### src/rtl/stream_pkg.sv
// Shared types, widths and sizing helpers for the stream receive buffer.
package stream_pkg;

    localparam int DROP_CNT_W = 8;

    typedef struct packed {
        logic                  ovf;
        logic [DROP_CNT_W-1:0] drops;
    } rx_status_t;

    // Pointer width: one extra bit beyond the index distinguishes full from empty.
    function automatic int ptr_w(input int depth);
        return $clog2(depth) + 1;
    endfunction

endpackage

### src/rtl/rx_fifo_mem.sv
// DEPTH x WIDTH storage array: one synchronous write port, asynchronous read port.
module rx_fifo_mem #(
    parameter int WIDTH = 8,
    parameter int DEPTH = 4
) (
    input  logic                     clk,
    input  logic                     we,
    input  logic [$clog2(DEPTH)-1:0] waddr,
    input  logic [WIDTH-1:0]         wdata,
    input  logic [$clog2(DEPTH)-1:0] raddr,
    output logic [WIDTH-1:0]         rdata
);

    logic [WIDTH-1:0] mem_q [DEPTH];

    // Storage is deliberately not reset; validity is tracked by the pointers.
    always_ff @(posedge clk) begin
        if (we) begin
            mem_q[waddr] <= wdata;
        end
    end

    assign rdata = mem_q[raddr];

endmodule

### src/rtl/stream_rx_buffer.sv
// Captures free-running data/valid beats into a small FIFO and re-presents them
// on a valid/ready interface, counting beats that arrive while full.
module stream_rx_buffer
    import stream_pkg::*;
#(
    parameter int WIDTH = 8,
    parameter int DEPTH = 4
) (
    input  logic                     clk,
    input  logic                     rst_n,
    input  logic                     enable,
    input  logic                     in_valid,
    input  logic [WIDTH-1:0]         in_data,
    output logic                     out_valid,
    input  logic                     out_ready,
    output logic [WIDTH-1:0]         out_data,
    output logic [$clog2(DEPTH):0]   level,
    output logic                     overflow,
    output logic [DROP_CNT_W-1:0]    drop_cnt,
    input  logic                     clr_status
);

    localparam int PW = ptr_w(DEPTH);
    localparam int AW = PW - 1;
    localparam logic [PW-1:0] PTR_ONE = PW'(1);
    localparam logic [DROP_CNT_W-1:0] DROP_MAX = {DROP_CNT_W{1'b1}};
    localparam logic [DROP_CNT_W-1:0] DROP_ONE = DROP_CNT_W'(1);

    logic [PW-1:0]    wr_ptr_q, wr_ptr_d;
    logic [PW-1:0]    rd_ptr_q, rd_ptr_d;
    rx_status_t       status_q, status_d;

    logic             empty_s;
    logic             full_s;
    logic             push_s;
    logic             pop_s;
    logic             write_s;
    logic             drop_s;
    logic [WIDTH-1:0] rd_data_s;

    // Occupancy is implied entirely by the pointer difference.
    assign empty_s = (wr_ptr_q == rd_ptr_q);
    assign full_s  = (wr_ptr_q[PW-1] != rd_ptr_q[PW-1]) &&
                     (wr_ptr_q[AW-1:0] == rd_ptr_q[AW-1:0]);

    assign push_s  = in_valid & enable;
    assign pop_s   = ~empty_s & out_ready;
    assign write_s = push_s & (~full_s | pop_s);
    assign drop_s  = push_s & full_s & ~pop_s;

    rx_fifo_mem #(
        .WIDTH (WIDTH),
        .DEPTH (DEPTH)
    ) u_mem (
        .clk   (clk),
        .we    (write_s),
        .waddr (wr_ptr_q[AW-1:0]),
        .wdata (in_data),
        .raddr (rd_ptr_q[AW-1:0]),
        .rdata (rd_data_s)
    );

    // Next-state for pointers and sticky status; a drop overrides a same-cycle clear.
    always_comb begin
        wr_ptr_d = wr_ptr_q;
        rd_ptr_d = rd_ptr_q;
        status_d = status_q;
        if (write_s) begin
            wr_ptr_d = wr_ptr_q + PTR_ONE;
        end else begin
            wr_ptr_d = wr_ptr_q;
        end
        if (pop_s) begin
            rd_ptr_d = rd_ptr_q + PTR_ONE;
        end else begin
            rd_ptr_d = rd_ptr_q;
        end
        if (clr_status) begin
            status_d.ovf   = drop_s;
            status_d.drops = drop_s ? DROP_ONE : {DROP_CNT_W{1'b0}};
        end else if (drop_s) begin
            status_d.ovf   = 1'b1;
            status_d.drops = (status_q.drops == DROP_MAX) ? DROP_MAX
                                                          : status_q.drops + DROP_ONE;
        end else begin
            status_d = status_q;
        end
    end

    // State registers; rst_n is expected to be released synchronously upstream.
    always_ff @(posedge clk or negedge rst_n) begin
        if (!rst_n) begin
            wr_ptr_q <= {PW{1'b0}};
            rd_ptr_q <= {PW{1'b0}};
            status_q <= '{ovf: 1'b0, drops: {DROP_CNT_W{1'b0}}};
        end else begin
            wr_ptr_q <= wr_ptr_d;
            rd_ptr_q <= rd_ptr_d;
            status_q <= status_d;
        end
    end

    // Outputs depend only on registered state, so reset clears them at once.
    assign out_valid = ~empty_s;
    assign out_data  = empty_s ? {WIDTH{1'b0}} : rd_data_s;
    assign level     = wr_ptr_q - rd_ptr_q;
    assign overflow  = status_q.ovf;
    assign drop_cnt  = status_q.drops;

endmodule

### config.mk
export PLATFORM = ihp-sg13g2
export DESIGN_NAME = stream_rx_buffer
export DESIGN_NICKNAME = d
export VERILOG_FILES = /design/src/rtl/stream_pkg.sv /design/src/rtl/rx_fifo_mem.sv /design/src/rtl/stream_rx_buffer.sv
export SDC_FILE = /design/constraint.sdc
export NUM_CORES = 1
export LEC_CHECK = 0
export ABC_AREA = 1
export BUFFER_PORTS_ARGS = -buffer_cell sg13g2_buf_4
export CAP_MARGIN = 40
export CORE_ASPECT_RATIO = 1.25
export CORE_UTILIZATION = 30
export CTS_CLUSTER_DIAMETER = 40
export DETAILED_ROUTE_END_ITERATION = 6
export MAX_ROUTING_LAYER = Metal4
export PLACE_DENSITY = 0.49
export SYNTH_ARGS = -nofsm -noshare
export SYNTH_HDL_FRONTEND = slang
export SYNTH_SLANG_ARGS = --single-unit
### constraint.sdc
create_clock -name clk -period 0.92 [get_ports clk]
set_input_delay 0.092 -clock clk [delete_from_list [all_inputs] [get_ports clk]]
set_output_delay 0.092 -clock clk [all_outputs]
set_load 0.02 [all_outputs]
### ihp-sg13g2_excerpts/config.mk
# Some lines of ihp-sg13g2/config.mk
# A value set with ?= is a default, which the design's own settings replace.
export DONT_USE_CELLS += \
sg13g2_lgcp_1 \
sg13g2_sighold \
sg13g2_slgcp_1 \
sg13g2_dfrbp_2
export CORE_MARGIN ?= 17.5
export PLACE_DENSITY ?= 0.65
export MIN_ROUTING_LAYER    ?= Metal2
export MAX_ROUTING_LAYER    ?= Metal5
### ihp-sg13g2_excerpts/tech.lef
# Some lines of ihp-sg13g2/lef/sg13g2_tech.lef
LAYER Metal2
  TYPE ROUTING ;
  DIRECTION VERTICAL ;
  PITCH 0.48 ;
  WIDTH 0.20 ;
END Metal2
LAYER Metal3
  TYPE ROUTING ;
  DIRECTION HORIZONTAL ;
  PITCH 0.42 ;
  WIDTH 0.20 ;
END Metal3
LAYER Metal4
  TYPE ROUTING ;
  DIRECTION VERTICAL ;
  PITCH 0.48 ;
  WIDTH 0.20 ;
END Metal4
LAYER Metal5
  TYPE ROUTING ;
  DIRECTION HORIZONTAL ;
  PITCH 0.42 ;
  WIDTH 0.20 ;
END Metal5
# Some lines of ihp-sg13g2/lef/sg13g2_stdcell.lef
SITE CoreSite
  CLASS CORE ;
  SIZE 0.48 BY 3.78 ;
END CoreSite
### ihp-sg13g2_excerpts/setRC.tcl
# Some lines of ihp-sg13g2/setRC.tcl
# Resistance in kohm and capacitance in pF, per um of wire. Final timing uses extracted values instead.
set_layer_rc -layer Metal2 -resistance 2.53519E-03 -capacitance 1.69121E-04
set_layer_rc -layer Metal3 -resistance 1.54329E-03 -capacitance 1.82832E-04
set_layer_rc -layer Metal4 -resistance 6.31424E-04 -capacitance 1.66454E-04
set_layer_rc -layer Metal5 -resistance 6.84051E-04 -capacitance 8.57431E-05
set_wire_rc -signal -resistance 2.07259E-03 -capacitance 1.73072E-04
set_wire_rc -clock -resistance 2.48603E-03 -capacitance 1.44812E-04
### ihp-sg13g2_excerpts/cells.lib
/* Excerpt of the cell library that the flow read, with its values unchanged. Cells: for some kinds
   of gate, the type with the most total area after synthesis (run 1). It also covers part of the
   worst setup path after synthesis (run 1). Delay tables are given for some arcs of that path. Of
   an arc's conditions, only those that set its delay on the path are kept. Other cells, attributes
   and tables are omitted. */
/* ihp-sg13g2/lib/sg13g2_stdcell_typ_1p20V_25C.lib */
library (sg13g2_stdcell_typ_1p20V_25C) {
  delay_model : table_lookup;
  capacitive_load_unit (1,pf);
  leakage_power_unit : "1pW";
  time_unit : "1ns";
  voltage_unit : "1V";
  nom_temperature : 25;
  nom_voltage : 1.2;
  operating_conditions (sg13g2_stdcell_typ_1p20V_25C) {
    process : 1;
    temperature : 25;
    voltage : 1.2;
  }
  lu_table_template (TIMING_DELAY_7x7ds1) {
    variable_1 : input_net_transition;
    variable_2 : total_output_net_capacitance;
  }
  cell (sg13g2_dfrbpq_1) {
    area : 48.9888;
    cell_leakage_power : 510.516;
    pin (Q) {
      direction : "output";
      function : "IQ";
    }
    pin (CLK) {
      direction : "input";
      capacitance : 0.00276968;
    }
    pin (D) {
      direction : "input";
      capacitance : 0.00141962;
    }
    pin (RESET_B) {
      direction : "input";
      capacitance : 0.00508666;
    }
    ff (IQ,IQN) {
      clear : "RESET_B'";
      clocked_on : "CLK";
      next_state : "D";
    }
  }
  cell (sg13g2_nand2_1) {
    area : 7.2576;
    cell_leakage_power : 81.2456;
    pin (Y) {
      direction : "output";
      function : "!(A*B)";
      timing () {
        related_pin : "A";
        timing_sense : negative_unate;
        timing_type : combinational;
        cell_fall (TIMING_DELAY_7x7ds1) {
          index_1 ("0.0186, 0.0966, 0.174, 0.3294, 0.6408, 1.263, 2.5074");
          index_2 ("0.001, 0.0234, 0.039, 0.0648, 0.108, 0.18, 0.3");
          values ( \
            "0.0301493, 0.124142, 0.187883, 0.29313, 0.469409, 0.762919, 1.25192", \
            "0.0529312, 0.165599, 0.230177, 0.335584, 0.511926, 0.805905, 1.2946", \
            "0.0657727, 0.201198, 0.27019, 0.377409, 0.55381, 0.84744, 1.33675", \
            "0.083334, 0.257155, 0.338092, 0.455491, 0.636576, 0.930417, 1.41947", \
            "0.108238, 0.339725, 0.442995, 0.58445, 0.789091, 1.09727, 1.58804", \
            "0.142924, 0.458353, 0.594399, 0.778627, 1.03151, 1.38982, 1.91688", \
            "0.191579, 0.617376, 0.80621, 1.05328, 1.38733, 1.84044, 2.47157" \
          );
        }
      }
    }
    pin (A) {
      direction : "input";
      capacitance : 0.00288593;
    }
    pin (B) {
      direction : "input";
      capacitance : 0.00297812;
    }
  }
  cell (sg13g2_o21ai_1) {
    area : 9.072;
    cell_leakage_power : 126.64;
    pin (Y) {
      direction : "output";
      function : "!((A1+A2)*B1)";
    }
    pin (A1) {
      direction : "input";
      capacitance : 0.00337155;
    }
    pin (A2) {
      direction : "input";
      capacitance : 0.0033406;
    }
    pin (B1) {
      direction : "input";
      capacitance : 0.00320963;
    }
  }
  cell (sg13g2_xor2_1) {
    area : 14.5152;
    pin (X) {
      direction : "output";
      function : "(A^B)";
      timing () {
        related_pin : "A";
        timing_sense : positive_unate;
        timing_type : combinational;
        when : "!B";
        cell_rise (TIMING_DELAY_7x7ds1) {
          index_1 ("0.0186, 0.0966, 0.174, 0.3294, 0.6408, 1.263, 2.5074");
          index_2 ("0.001, 0.0234, 0.039, 0.0648, 0.108, 0.18, 0.3");
          values ( \
            "0.0718354, 0.20564, 0.296091, 0.445045, 0.694123, 1.10901, 1.8009", \
            "0.108702, 0.241829, 0.332504, 0.481608, 0.731002, 1.14627, 1.83807", \
            "0.133612, 0.266107, 0.356604, 0.505868, 0.755481, 1.17018, 1.86198", \
            "0.170334, 0.302101, 0.392365, 0.541445, 0.790967, 1.2063, 1.8977", \
            "0.222817, 0.356297, 0.446345, 0.594935, 0.844276, 1.25952, 1.95092", \
            "0.293503, 0.432867, 0.521934, 0.669898, 0.91868, 1.33356, 2.0253", \
            "0.387629, 0.541088, 0.629822, 0.776436, 1.02483, 1.43892, 2.13028" \
          );
        }
      }
    }
    pin (A) {
      direction : "input";
      capacitance : 0.00574527;
    }
    pin (B) {
      direction : "input";
      capacitance : 0.00513561;
    }
  }
}
# The excerpt's cells in the synthesized netlist (run 1)
# synth_cell_usage
lib_cell	n	area_um2
dfrbpq_1	47	2302.5
nand2_1	75	544.3
o21ai_1	33	299.4
xor2_1	3	43.5
types not in the excerpt (18)	116	1085.0
total	274	4274.7

# Cell delays on the worst setup path before layout (run 1)
# OpenSTA, ideal clock, no wires.
# synth_launch
kind	register to register
launch_clk_at_ns	0.0000
# synth_arcs
lib_cell	arc	edges	input_slew_ns	fanout	output_load_pF	arc_delay_ns	t_out_ns
dfrbpq_1	CLK to Q	rise to rise	0.0000	6	0.0235	0.2128	0.2128
xor2_1	A to X	rise to rise	0.1036	2	0.0258	0.2577	0.4705
nor2_2	B to Y	rise to fall	0.2391	3	0.0112	0.0877	0.5582
nand2_1	A to Y	fall to rise	0.0637	3	0.0258	0.1185	0.6767
nand2_1	A to Y	rise to fall	0.1236	3	0.0108	0.1100	0.7866
nor2_1	B to Y	fall to rise	0.0882	2	0.0082	0.1022	0.8888
xor2_1	B to X	rise to rise	0.0961	1	0.0014	0.1084	0.9972
# synth_capture
t_arrival_ns	0.9972
t_required_ns	0.7969
setup_slack_ns	-0.2003

==> summary.md, run 1 <==
| Metric | Value |
|---|---|
| Largest net degree at the start of global routing | 9 |
| Netlist Area Pre-Place | 4275 sq um |
| Placer Congestion | between 0.5 and 0.6 |
| Area leader, netlist | dfrbpq_1 |
| Unrepaired setup endpoints after global routing | yes |
| Most frequent CP cell | nor2_2 |
| Area Growth Syn to Fin | 41.51% |
| Worst-path fanout max | 8 |
| First-pass GRT wire length | approximately 14,000 microns |
| Worst-case clock buffer depth | 2 |
| Die Ht | approximately 170 microns |
| Max-fanout violation count | 0 |
| Syn. warnings | 1 |
| Initial antenna violation count | 0 |
| Worst skew pair latency | approximately 240 ps |
| Root Buffer | buf_4 |
| Final setup violating endpoints | between 50 and 60 |
| Fin crit share | 125.1% |
| Initial DRT Pass Iterations | 4 |
| Slew HR | slightly above 90% |
| Fin crit period | about 1200 ps |
| Wire per inst | approximately 21 microns |
| Worst Hold Class | in2reg |
| DRC Markers | 0 |
| Core ar. | about 14,000 sq um |
| Syn Area/Cell | between 15 and 20 sq um |
| Outcome | finished, violations left |
| Max incr delay on CP | approximately 200 ps |
| CP endpoint kind | primary output |
| DP Cell Count | 380 |
| Share of the synthesized area in the top cell type | between 50% and 60% |
| Antenna violation net count after detailed routing | 0 |
| Die width | 141.8 microns |
| CP max stage cell | dfrbpq_2 |
| Fin nets | around 420 |
| Crit-path cells | xor2_1, nor2_2, buf_2, nand2_2, inv_8, nor2_2, buf_8 |
| Clock skew | around 5 ps |
| Cell family with the largest share of critical-path delay | simple AND/OR/NAND/NOR gates |
| Total gr overflow | 0 |
| WS Path Type | reg2out |
| Inserted Diodes | 0 |
| WP data arrival | approximately 1100 ps |
| Via/cell ratio | 5.052 |
| DIE AREA | between 20,000 and 25,000 sq um |
| Port buffer count | 34 |
| Total GRT Usage | under 10% |
| Gate Count Post-Synth | approximately 270 |
| Fraction of layout cells with a size suffix above 1 | between 30% and 40% |
| Area contributors post-synth | dfrbpq_1 54%, nand2_1 13%, o21ai_1 7.0% |
| CTS tree | done |
| DP HPWL | ~6600 microns |
| Final non-filler cell total | approximately 400 |
| Sequential fraction of the synthesis area | ~54% |
| Starting Density | a little under a third |
| PnR worst setup slack | -230.9 ps |
| Failing checks | negative setup slack |
| WHS | roughly 16 ps |
| Final core occ | 44.37% |
| Total wire length | 8509 microns |
| Slew Limit Fails | 0 |
| Crit path required time | around 830 ps |
| Peak supply drop | 24,030 uV |
| Actual slew at the worst max-slew pin | 187.9 ps |
| Vias in the first global route | between 2,000 and 2,500 |
| Initial DRC Count | just over 100 |
| Leakage | between 500 and 600 nW |
| Pwr/cell area | around 1500 nW/um^2 |
| Clock transition at path regs | around 50 ps |
| Vias | 2,056 |
| # IOs | 35 |
| Number of synthesized register bits | 47 |
| Tap cells | 0 |
| Worst Setup Start Kind | register |
| Buffers & Inverters on Critical Path | 3 |
| Fmax | approximately 870 MHz |
| Core Rows | 34 |
| Fin. Hold Viols | 0 |
| CTS buffer count | 9 |
| Sink Count | 47 |
| Total of max-cap violations | 0 |
| Netlist cell types | 22 |
| H-tree depth | 3 |
## cells by family (layout without fill, tap and decap cells)
kind of cell | Yosys count | in the layout | synth area share [%]
and+or+nand+nor | 118 | 118 | 21.77
AOI/OAI and AO/OA | 55 | 55 | 12.78
DFF | 47 | 47 | 53.86
other | 1 | 32 | 0.1698
buffers and inverters | 40 | 142 | 7.003
xor gates and xnor gates | 13 | 13 | 4.414
## cells in the mapped netlist, drive strengths merged
cell type	n
xnor2	10
a21oi	13
o21ai	33
nand2	77
nor2b	2
dfrbpq	47
tiehi	1
a21o	1
nand4	3
a221oi	8
nor3	4
nor2	19
xor2	3
nand3	13
inv	30
buf	10
## placed cells by master, fill, tap and decap left out
cell,netlist,final
buf_8,3,13
nor2_1,17,6
nor3_2,2,3
nor2_2,2,13
nor2b_2,0,1
nand2_1,75,45
xor2_1,3,3
a21oi_1,13,10
tiehi,1,32
nand4_1,3,3
nand3_1,13,13
dfrbpq_2,0,7
inv_4,0,2
a21o_1,1,1
nor3_1,2,1
o21ai_1,33,33
a21oi_2,0,3
dfrbpq_1,47,40
nand2_2,2,32
a221oi_1,8,8
inv_2,0,1
xnor2_1,10,10
inv_8,0,2
nor2b_1,2,1
buf_4,1,49
buf_1,2,29
buf_2,4,14
dlygate4sd3_1,0,6
inv_1,30,26
## power breakdown
part	switching, mW	internal, mW
clock	0.480	0.436
combinational	1.94	2.03
sequential	0.283	3.84
total	2.71	6.31
## final timing paths
check                                            start                          end  slack [ps]  cells after the start
min in group asynchronous                        rst_n      wr_ptr_q[1]$_DFFE_PN0P_          70                      1
setup reg to reg               rd_ptr_q[1]$_DFFE_PN0P_  u_mem.mem_q[2][1]$_DFFE_PP_        -180                      7
hold reg to reg            u_mem.mem_q[3][6]$_DFFE_PP_  u_mem.mem_q[3][6]$_DFFE_PP_         290                      2
max in group asynchronous                        rst_n         overflow$_DFFE_PN0P_         640                      2
hold / removal                              in_data[4]  u_mem.mem_q[3][4]$_DFFE_PP_          20                      3
setup / recovery               rd_ptr_q[1]$_DFFE_PN0P_                  out_data[5]        -230                      7
## what timing repair did
item | in CTS | in global routing
pin swaps | 21 | 14
endpoints found under the hold margin | 1 | 5
setup endpoints to repair | 55 | 59
hold buffers | 1 | 5
resized for setup | 39 | 30
setup buffers | 8 | 4
## cell type report
type,count,area [sq um]
Fill cell,873,7584
Sequential cell,47,2315
Multi-Input combinational cell,186,1842
Timing Repair Buffer,96,1279
Tie cell,32,232.2
Inverter,30,201.4
Clock buffer,15,174.2
Clock inverter,1,5.443
## layer usage
layer / up-vias / GRT usage, % / wire [microns]
Metal1: 1157 / - / -
Metal2: 889 / 13.87 / 4845
Metal3: 10 / 7.685 / 3569
Metal4: 0 / 0 / 93
Metal5: - / - / 0
## registers in the layout, summed over array words and instances (netlist names)
register and count:
u_mem.mem_q 32, wr_ptr_q 3, rd_ptr_q 3, drop_cnt 8, overflow 1
## stage by stage
step / power (mW) / area (sq um) / worst slack, ps / setup TNS [ps]
2_1_floorplan: 5.915 / 4583 / -124.5 / -4686
3_3_place_gp: 7.480 / 5438 / -92.23 / -2196
3_5_place_dp: 7.499 / 5438 / -86.52 / -2769
4_1_cts: 8.885 / 5864 / -251.8 / -7912
5_1_grt: 9.601 / 6049 / -332.8 / -12780
6_report: 9.017 / 6049 / -230.9 / -7949
## worst reg2reg max path, stage delays in order, from the launching register on
cell	delay, ps
dfrbpq_2	210
xor2_1	140
nor2_2	70
buf_2	90
nand2_2	60
nand3_1	150
buf_4	150
o21ai_1	100
No activity file was read; power rests on OpenSTA's default activity.
==> run 2, diff against run 1 <==
--- a/config.mk
+++ b/config.mk
@@ -17,3 +17,4 @@
 export SYNTH_ARGS = -nofsm -noshare
 export SYNTH_HDL_FRONTEND = slang
 export SYNTH_SLANG_ARGS = --single-unit
+export TNS_END_PERCENT = 30
==> run 2 against run 1 <==
Fmax decreased by 1.4%. Cell area decreased by 0.90%. Die area unchanged. Highest routed layer unchanged. Cell count increased by 0.49%. The flow still finishes with violations (negative setup slack).
==> summary.md, run 2 (same netlist as run 1, synthesis figures left out) <==
| Metric | Value |
|---|---|
| Reg with most FFs | u_mem.mem_q |
| Core Rows | 34 |
| Core ar. | roughly 14,000 sq um |
| Antenna violation net count after detailed routing | 0 |
| DP HPWL | approximately 6600 microns |
| Max-fanout violation count | 0 |
| Actual slew at the worst max-slew pin | approximately 180 ps |
| WP data arrival | around 1100 ps |
| DIE AREA | 23,880 sq um |
| Total GRT Usage | around 7.4% |
| Tap cells | 0 |
| GRT Max-Usage Layer | Metal2 |
| DRC Markers | 0 |
| Leakage | approximately 510 nW |
| Fraction of layout cells with a size suffix above 1 | between 20% and 30% |
| Initial antenna violation count | 0 |
| Peak supply drop | between 10,000 and 15,000 uV |
| Dpl cell area | between 5000 and 6000 sq um |
| Die width | about 140 microns |
| Slew HR | between 90 and 100% |
| Total of max-cap violations | 0 |
| Vias in the first global route | ~2,300 |
| Fin area | between 5000 and 6000 sq um |
| First-pass GRT wire length | 14,070 microns |
| Fmax | 856.3 MHz |
| Placer Congestion | 0.5827 |
| Fin. Hold Viols | 0 |
| Final setup violating endpoints | 58 |
| Metal3 usage | under 10% |
| Worst-path fanout max | 8 |
| Via/cell ratio | 5.127 |
| Initial DRC Count | between 80 and 90 |
| Grt Metal2 use | 14.21% |
| Total gr overflow | 0 |
| Vias | between 2,000 and 2,500 |
| Slew Limit Fails | 0 |
| Clock skew | slightly below 6 ps |
| Die Ht | roughly 170 microns |
| Area Growth Syn to Fin | 40.24% |
| Failing checks | negative setup slack |
| Largest register FFs | 32 |
| H-tree depth | 3 |
| Crit path required time | 830 ps |
| Pwr/cell area | about 1500 nW/um^2 |
| Most frequent cells in the layout | 69 x nand2_1, 43 x dfrbpq_1, 42 x buf_4, 39 x buf_1, 33 x o21ai_1 |
| Initial DRT Pass Iterations | 4 |
| Fin crit period | roughly 1200 ps |
| Fin crit share | 126.9% |
| Power consumption | between 9 and 10 mW |
| CP endpoint kind | primary output |
| CTS buffer count | 9 |
| Wire per inst | roughly 21 microns |
| Clock transition at path regs | approximately 50 ps |
| Starting Density | 31.35% |
| Total wire length | just under 9000 microns |
| # IOs | 35 |
| Worst-case clock buffer depth | 2 |
| Sink Count | between 40 and 50 |
| Outcome | finished, violations left |
| CTS tree | done |
| # fillers | slightly below 900 |
| Worst skew pair latency | about 230 ps |
| PnR worst setup slack | -247.8 ps |
| Commonest non-fill, non-tap cell in the layout | nand2_1 |
| Root Buffer | buf_4 |
| Inserted Diodes | 0 |
| WS Path Type | reg2out |
| Largest net degree at the start of global routing | 9 |
| Worst Hold Class | in2reg |
| Port buffer count | 34 |
| Unrepaired setup endpoints after global routing | yes |
| Worst Setup Start Kind | register |
| Metal4 Track Usage GR | 0% |
| Fin nets | 419 |
==> run 2: what timing repair did <==
action	in CTS	in global routing
resized for setup	31	13
setup buffers	10	3
hold buffers	1	1
hold endpoints to repair	1	1
endpoints found under the setup margin	56	59
pin swaps	27	12
==> run 2: path summary, 6_finish.rpt <==
kind | startpoint | end | slack, ps | depth (start not counted)
worst max-delay path | rd_ptr_q[0]$_DFFE_PN0P_ | out_data[1] | -250 | 7
min in group asynchronous | rst_n | drop_cnt[3]$_DFFE_PN0P_ | 80 | 1
worst min-delay path | in_data[2] | u_mem.mem_q[3][2]$_DFFE_PP_ | 20 | 3
worst min register to register | u_mem.mem_q[2][3]$_DFFE_PP_ | u_mem.mem_q[2][3]$_DFFE_PP_ | 290 | 2
worst max register to register | rd_ptr_q[0]$_DFFE_PN0P_ | drop_cnt[3]$_DFFE_PN0P_ | -200 | 8
max in group asynchronous | rst_n | drop_cnt[7]$_DFFE_PN0P_ | 640 | 2
==> run 2: area by class of cell <==
cell class / instances / area [sq um] / area share (%)
flip-flops and latches: 47 / 2310 / 38.53
multi-input cells: 186 / 1733 / 28.90
repair buffers: 99 / 1357 / 22.64
tie cells: 32 / 232.2 / 3.874
inverters: 30 / 190.5 / 3.178
clock buffers: 14 / 166.9 / 2.785
clock inverters: 1 / 5.443 / 0.09080
==> run 2: per-layer routing <==
layer	share of wire [%]	routed length, microns
Metal5	0	0
Metal4	0.98	86
Metal3	42	3678
Metal2	57	4970
==> run 2: critical path, stage by stage (launching register included) <==
cell	delay (ps)
dfrbpq_2	210
buf_8	90
buf_8	80
o21ai_1	100
a21oi_1	50
a221oi_1	130
nor2_2	90
buf_8	90
==> run 2: power breakdown <==
part	internal [mW]	switching (mW)
clock	0.424	0.470
sequential	3.84	0.262
combinational	2.26	2.01
total	6.52	2.74
==> run 2: per-stage QoR <==
stage	setup slack [ps]	hold slack (ps)	instances	setup TNS, ps	util (%)
finish	-247.8	21.49	409	-9251	43.97
global route	-331.0	5.699	409	-15510	43.97
floorplan	-126.1	144.7	305	-5054	-
global placement	-99.12	246.0	384	-2500	39.98
CTS	-231.8	8.056	410	-8241	43.47
detailed placement	-111.4	246.6	384	-2986	39.98
==> run 3, diff against run 2 <==
--- a/config.mk
+++ b/config.mk
@@ -9,11 +9,12 @@
 export BUFFER_PORTS_ARGS = -buffer_cell sg13g2_buf_4
 export CAP_MARGIN = 40
 export CORE_ASPECT_RATIO = 1.25
-export CORE_UTILIZATION = 30
+export CORE_UTILIZATION = 25
 export CTS_CLUSTER_DIAMETER = 40
 export DETAILED_ROUTE_END_ITERATION = 6
 export MAX_ROUTING_LAYER = Metal4
-export PLACE_DENSITY = 0.49
+export PLACE_DENSITY = 0.43
+export REMOVE_ABC_BUFFERS = 1
 export SYNTH_ARGS = -nofsm -noshare
 export SYNTH_HDL_FRONTEND = slang
 export SYNTH_SLANG_ARGS = --single-unit
==> run 3 against run 2 <==
The run still ends with negative setup slack unresolved. Worst setup slack gained 100 ps. Fmax grew 9.3%. Cell area grew 1.1%. Register-to-register slack gained 50 ps. Wire length grew 1.9%. Largest cell class unchanged.
==> summary.md, run 3 (same netlist as run 1, synthesis figures left out) <==
| Metric | Value |
|---|---|
| Max-fanout violation count | 0 |
| Clock skew | ~2.8 ps |
| Total GRT Usage | under 10% |
| Slew HR | 93.69% |
| Core Rows | 38 |
| Initial DRC Count | between 80 and 90 |
| Inserted Diodes | 0 |
| Vias | approximately 2,100 |
| DRC Markers | 0 |
| Pwr/cell area | ~1600 nW/um^2 |
| Fin crit share | 116.1% |
| Combinational Power Share | 43.0% |
| PnR worst setup slack | -148.2 ps |
| Total of max-cap violations | 0 |
| Tap cells | 0 |
| Largest net degree at the start of global routing | 9 |
| Total wire length | around 8900 microns |
| Wire per inst | around 22 microns |
| DP Cell Count | 381 |
| Worst-path fanout max | 8 |
| Vias in the first global route | 2,269 |
| Sw frac | between 20% and 30% |
| CTS buffer count | 9 |
| Reg area | ~2300 sq um |
| Footprint of the multi-input gates | between 1500 and 2000 sq um |
| Worst skew pair latency | 170 ps |
| Fin nets | between 400 and 500 |
| CTS tree | done |
| Slew Limit Fails | 0 |
| Clock transition at path regs | about 30 ps |
| Failing checks | negative setup slack |
| Unrepaired setup endpoints after global routing | yes |
| Starting Density | 25.51% |
| Switch Pwr | roughly 2.8 mW |
| Worst-case clock buffer depth | 2 |
| Sequential power share | a little over two fifths |
| Antenna violation net count after detailed routing | 0 |
| Power consumption | 9.456 mW |
| Commonest non-fill, non-tap cell in the layout | nand2_1 |
| Placer Congestion | 0.5835 |
| Internal | about 6.7 mW |
| CP endpoint kind | register |
| WS Path Type | reg2reg |
| Total gr overflow | 0 |
| Peak supply drop | between 60,000 and 70,000 uV |
| Reg with most FFs | u_mem.mem_q |
| Core ar. | roughly 17,000 sq um |
| # fillers | around 1,100 |
| Fraction of layout cells with a size suffix above 1 | approximately a third |
| Final non-filler cell total | about 400 |
| Via/cell ratio | a little over 5 |
| Port buffer count | 34 |
| Actual slew at the worst max-slew pin | about 160 ps |
| Worst Setup Start Kind | register |
| Largest register FFs | 32 |
| Die width | about 150 microns |
| Final setup violating endpoints | between 50 and 60 |
| Most frequent cells in the layout | 47 x nand2_1, 43 x dfrbpq_1, 36 x buf_4, 33 x o21ai_1, 32 x tiehi |
| DIE AREA | 27,530 sq um |
| Worst Hold Class | in2reg |
| Root Buffer | buf_8 |
| Initial DRT Pass Iterations | 4 |
| Final core occ | between 30% and 40% |
| WHS | between 60 and 70 ps |
| DP HPWL | 6709 microns |
| Fin crit period | between 1000 and 1500 ps |
| Leakage | roughly 700 nW |
| H-tree depth | 3 |
| Crit path required time | roughly 980 ps |
| Outcome | finished, violations left |
| Initial antenna violation count | 0 |
| Clock share of power | 13.1% |
| Fmax | 936.1 MHz |
| WP data arrival | 1130 ps |
| Sink Count | between 40 and 50 |
| # IOs | 35 |
| Fin. Hold Viols | 0 |
| First-pass GRT wire length | 14,230 microns |
| Area Growth Syn to Fin | 41.72% |
| Die Ht | around 180 microns |
==> run 3: cell types whose count changed in the layout (fill, tap and decap cells not counted), moves of 2 or more <==
cell | before | now
buf_4 | 42 | 36
inv_1 | 26 | 28
inv_2 | 2 | 0
buf_2 | 9 | 14
dlygate4sd3_1 | 2 | 0
buf_8 | 20 | 26
buf_1 | 39 | 29
nand2_2 | 8 | 30
nand2_1 | 69 | 47
==> run 3: worst max-delay path: stages (launching register included) <==
cell and delay (ps):
dfrbpq_2 200, xor2_1 140, nor2_2 80, nand2_2 70, buf_2 90, nand2_2 50, nor3_2 100, buf_8 120
nand2_1 50, nand2_1 30
==> run 3: worst paths after layout <==
| kind | start | end | slack [ps] | cells after the start |
|---|---|---|---|---|
| max | rd_ptr_q[0]$_DFFE_PN0P_ | u_mem.mem_q[3][4]$_DFFE_PP_ | -150 | 9 |
| min | clr_status | drop_cnt[7]$_DFFE_PN0P_ | 70 | 2 |
| max reg2reg | rd_ptr_q[0]$_DFFE_PN0P_ | u_mem.mem_q[3][4]$_DFFE_PP_ | -150 | 9 |
| min reg2reg | u_mem.mem_q[1][4]$_DFFE_PP_ | u_mem.mem_q[1][4]$_DFFE_PP_ | 290 | 2 |
| max in group asynchronous | rst_n | drop_cnt[7]$_DFFE_PN0P_ | 580 | 2 |
| min in group asynchronous | rst_n | drop_cnt[3]$_DFFE_PN0P_ | 130 | 1 |
==> run 3: cell type report <==
| class | count | share of cell area, % |
|---|---|---|
| tie cells | 32 | 3.833 |
| clock buffers | 9 | 3.504 |
| flip-flops and latches | 47 | 38.13 |
| repair buffers | 97 | 21.56 |
| inverters | 30 | 2.965 |
| multi-input cells | 186 | 29.92 |
| clock inverters | 1 | 0.08985 |
==> run 3: what timing repair did <==
| action | CTS | global route |
|---|---|---|
| endpoints found under the setup margin | 56 | 59 |
| hold buffers | 0 | 0 |
| setup buffers | 10 | 3 |
| pin swaps | 16 | 7 |
| gates resized for setup | 48 | 28 |
==> run 3: metal layers <==
layer | global-route usage (%) | wire length [microns] | up-vias
Metal5 | - | 0 | -
Metal4 | 0 | 34 | 0
Metal3 | 7.325 | 3842 | 10
Metal2 | 11.69 | 5019 | 918
Metal1 | - | - | 1158
==> run 3: through the flow <==
stage	worst slack, ps	setup TNS [ps]	instance area, sq um
after detailed placement	-148.0	-4618	5403
final	-148.2	-6020	6058
after global placement	-143.2	-4534	5403
after global routing	-223.5	-10490	6058
after CTS	-168.8	-5481	5906
after floorplan	-545.0	-25290	4364
==> run 3: power by group through the flow <==
stage	Sequential, mW	Clock [mW]	Combinational [mW]
2_1_floorplan	4.14	0	1.53
3_3_place_gp	4.13	0	3.30
3_5_place_dp	4.13	0	3.30
4_1_cts	4.14	1.29	3.96
5_1_grt	4.22	1.34	4.47
6_report	4.15	1.24	4.06
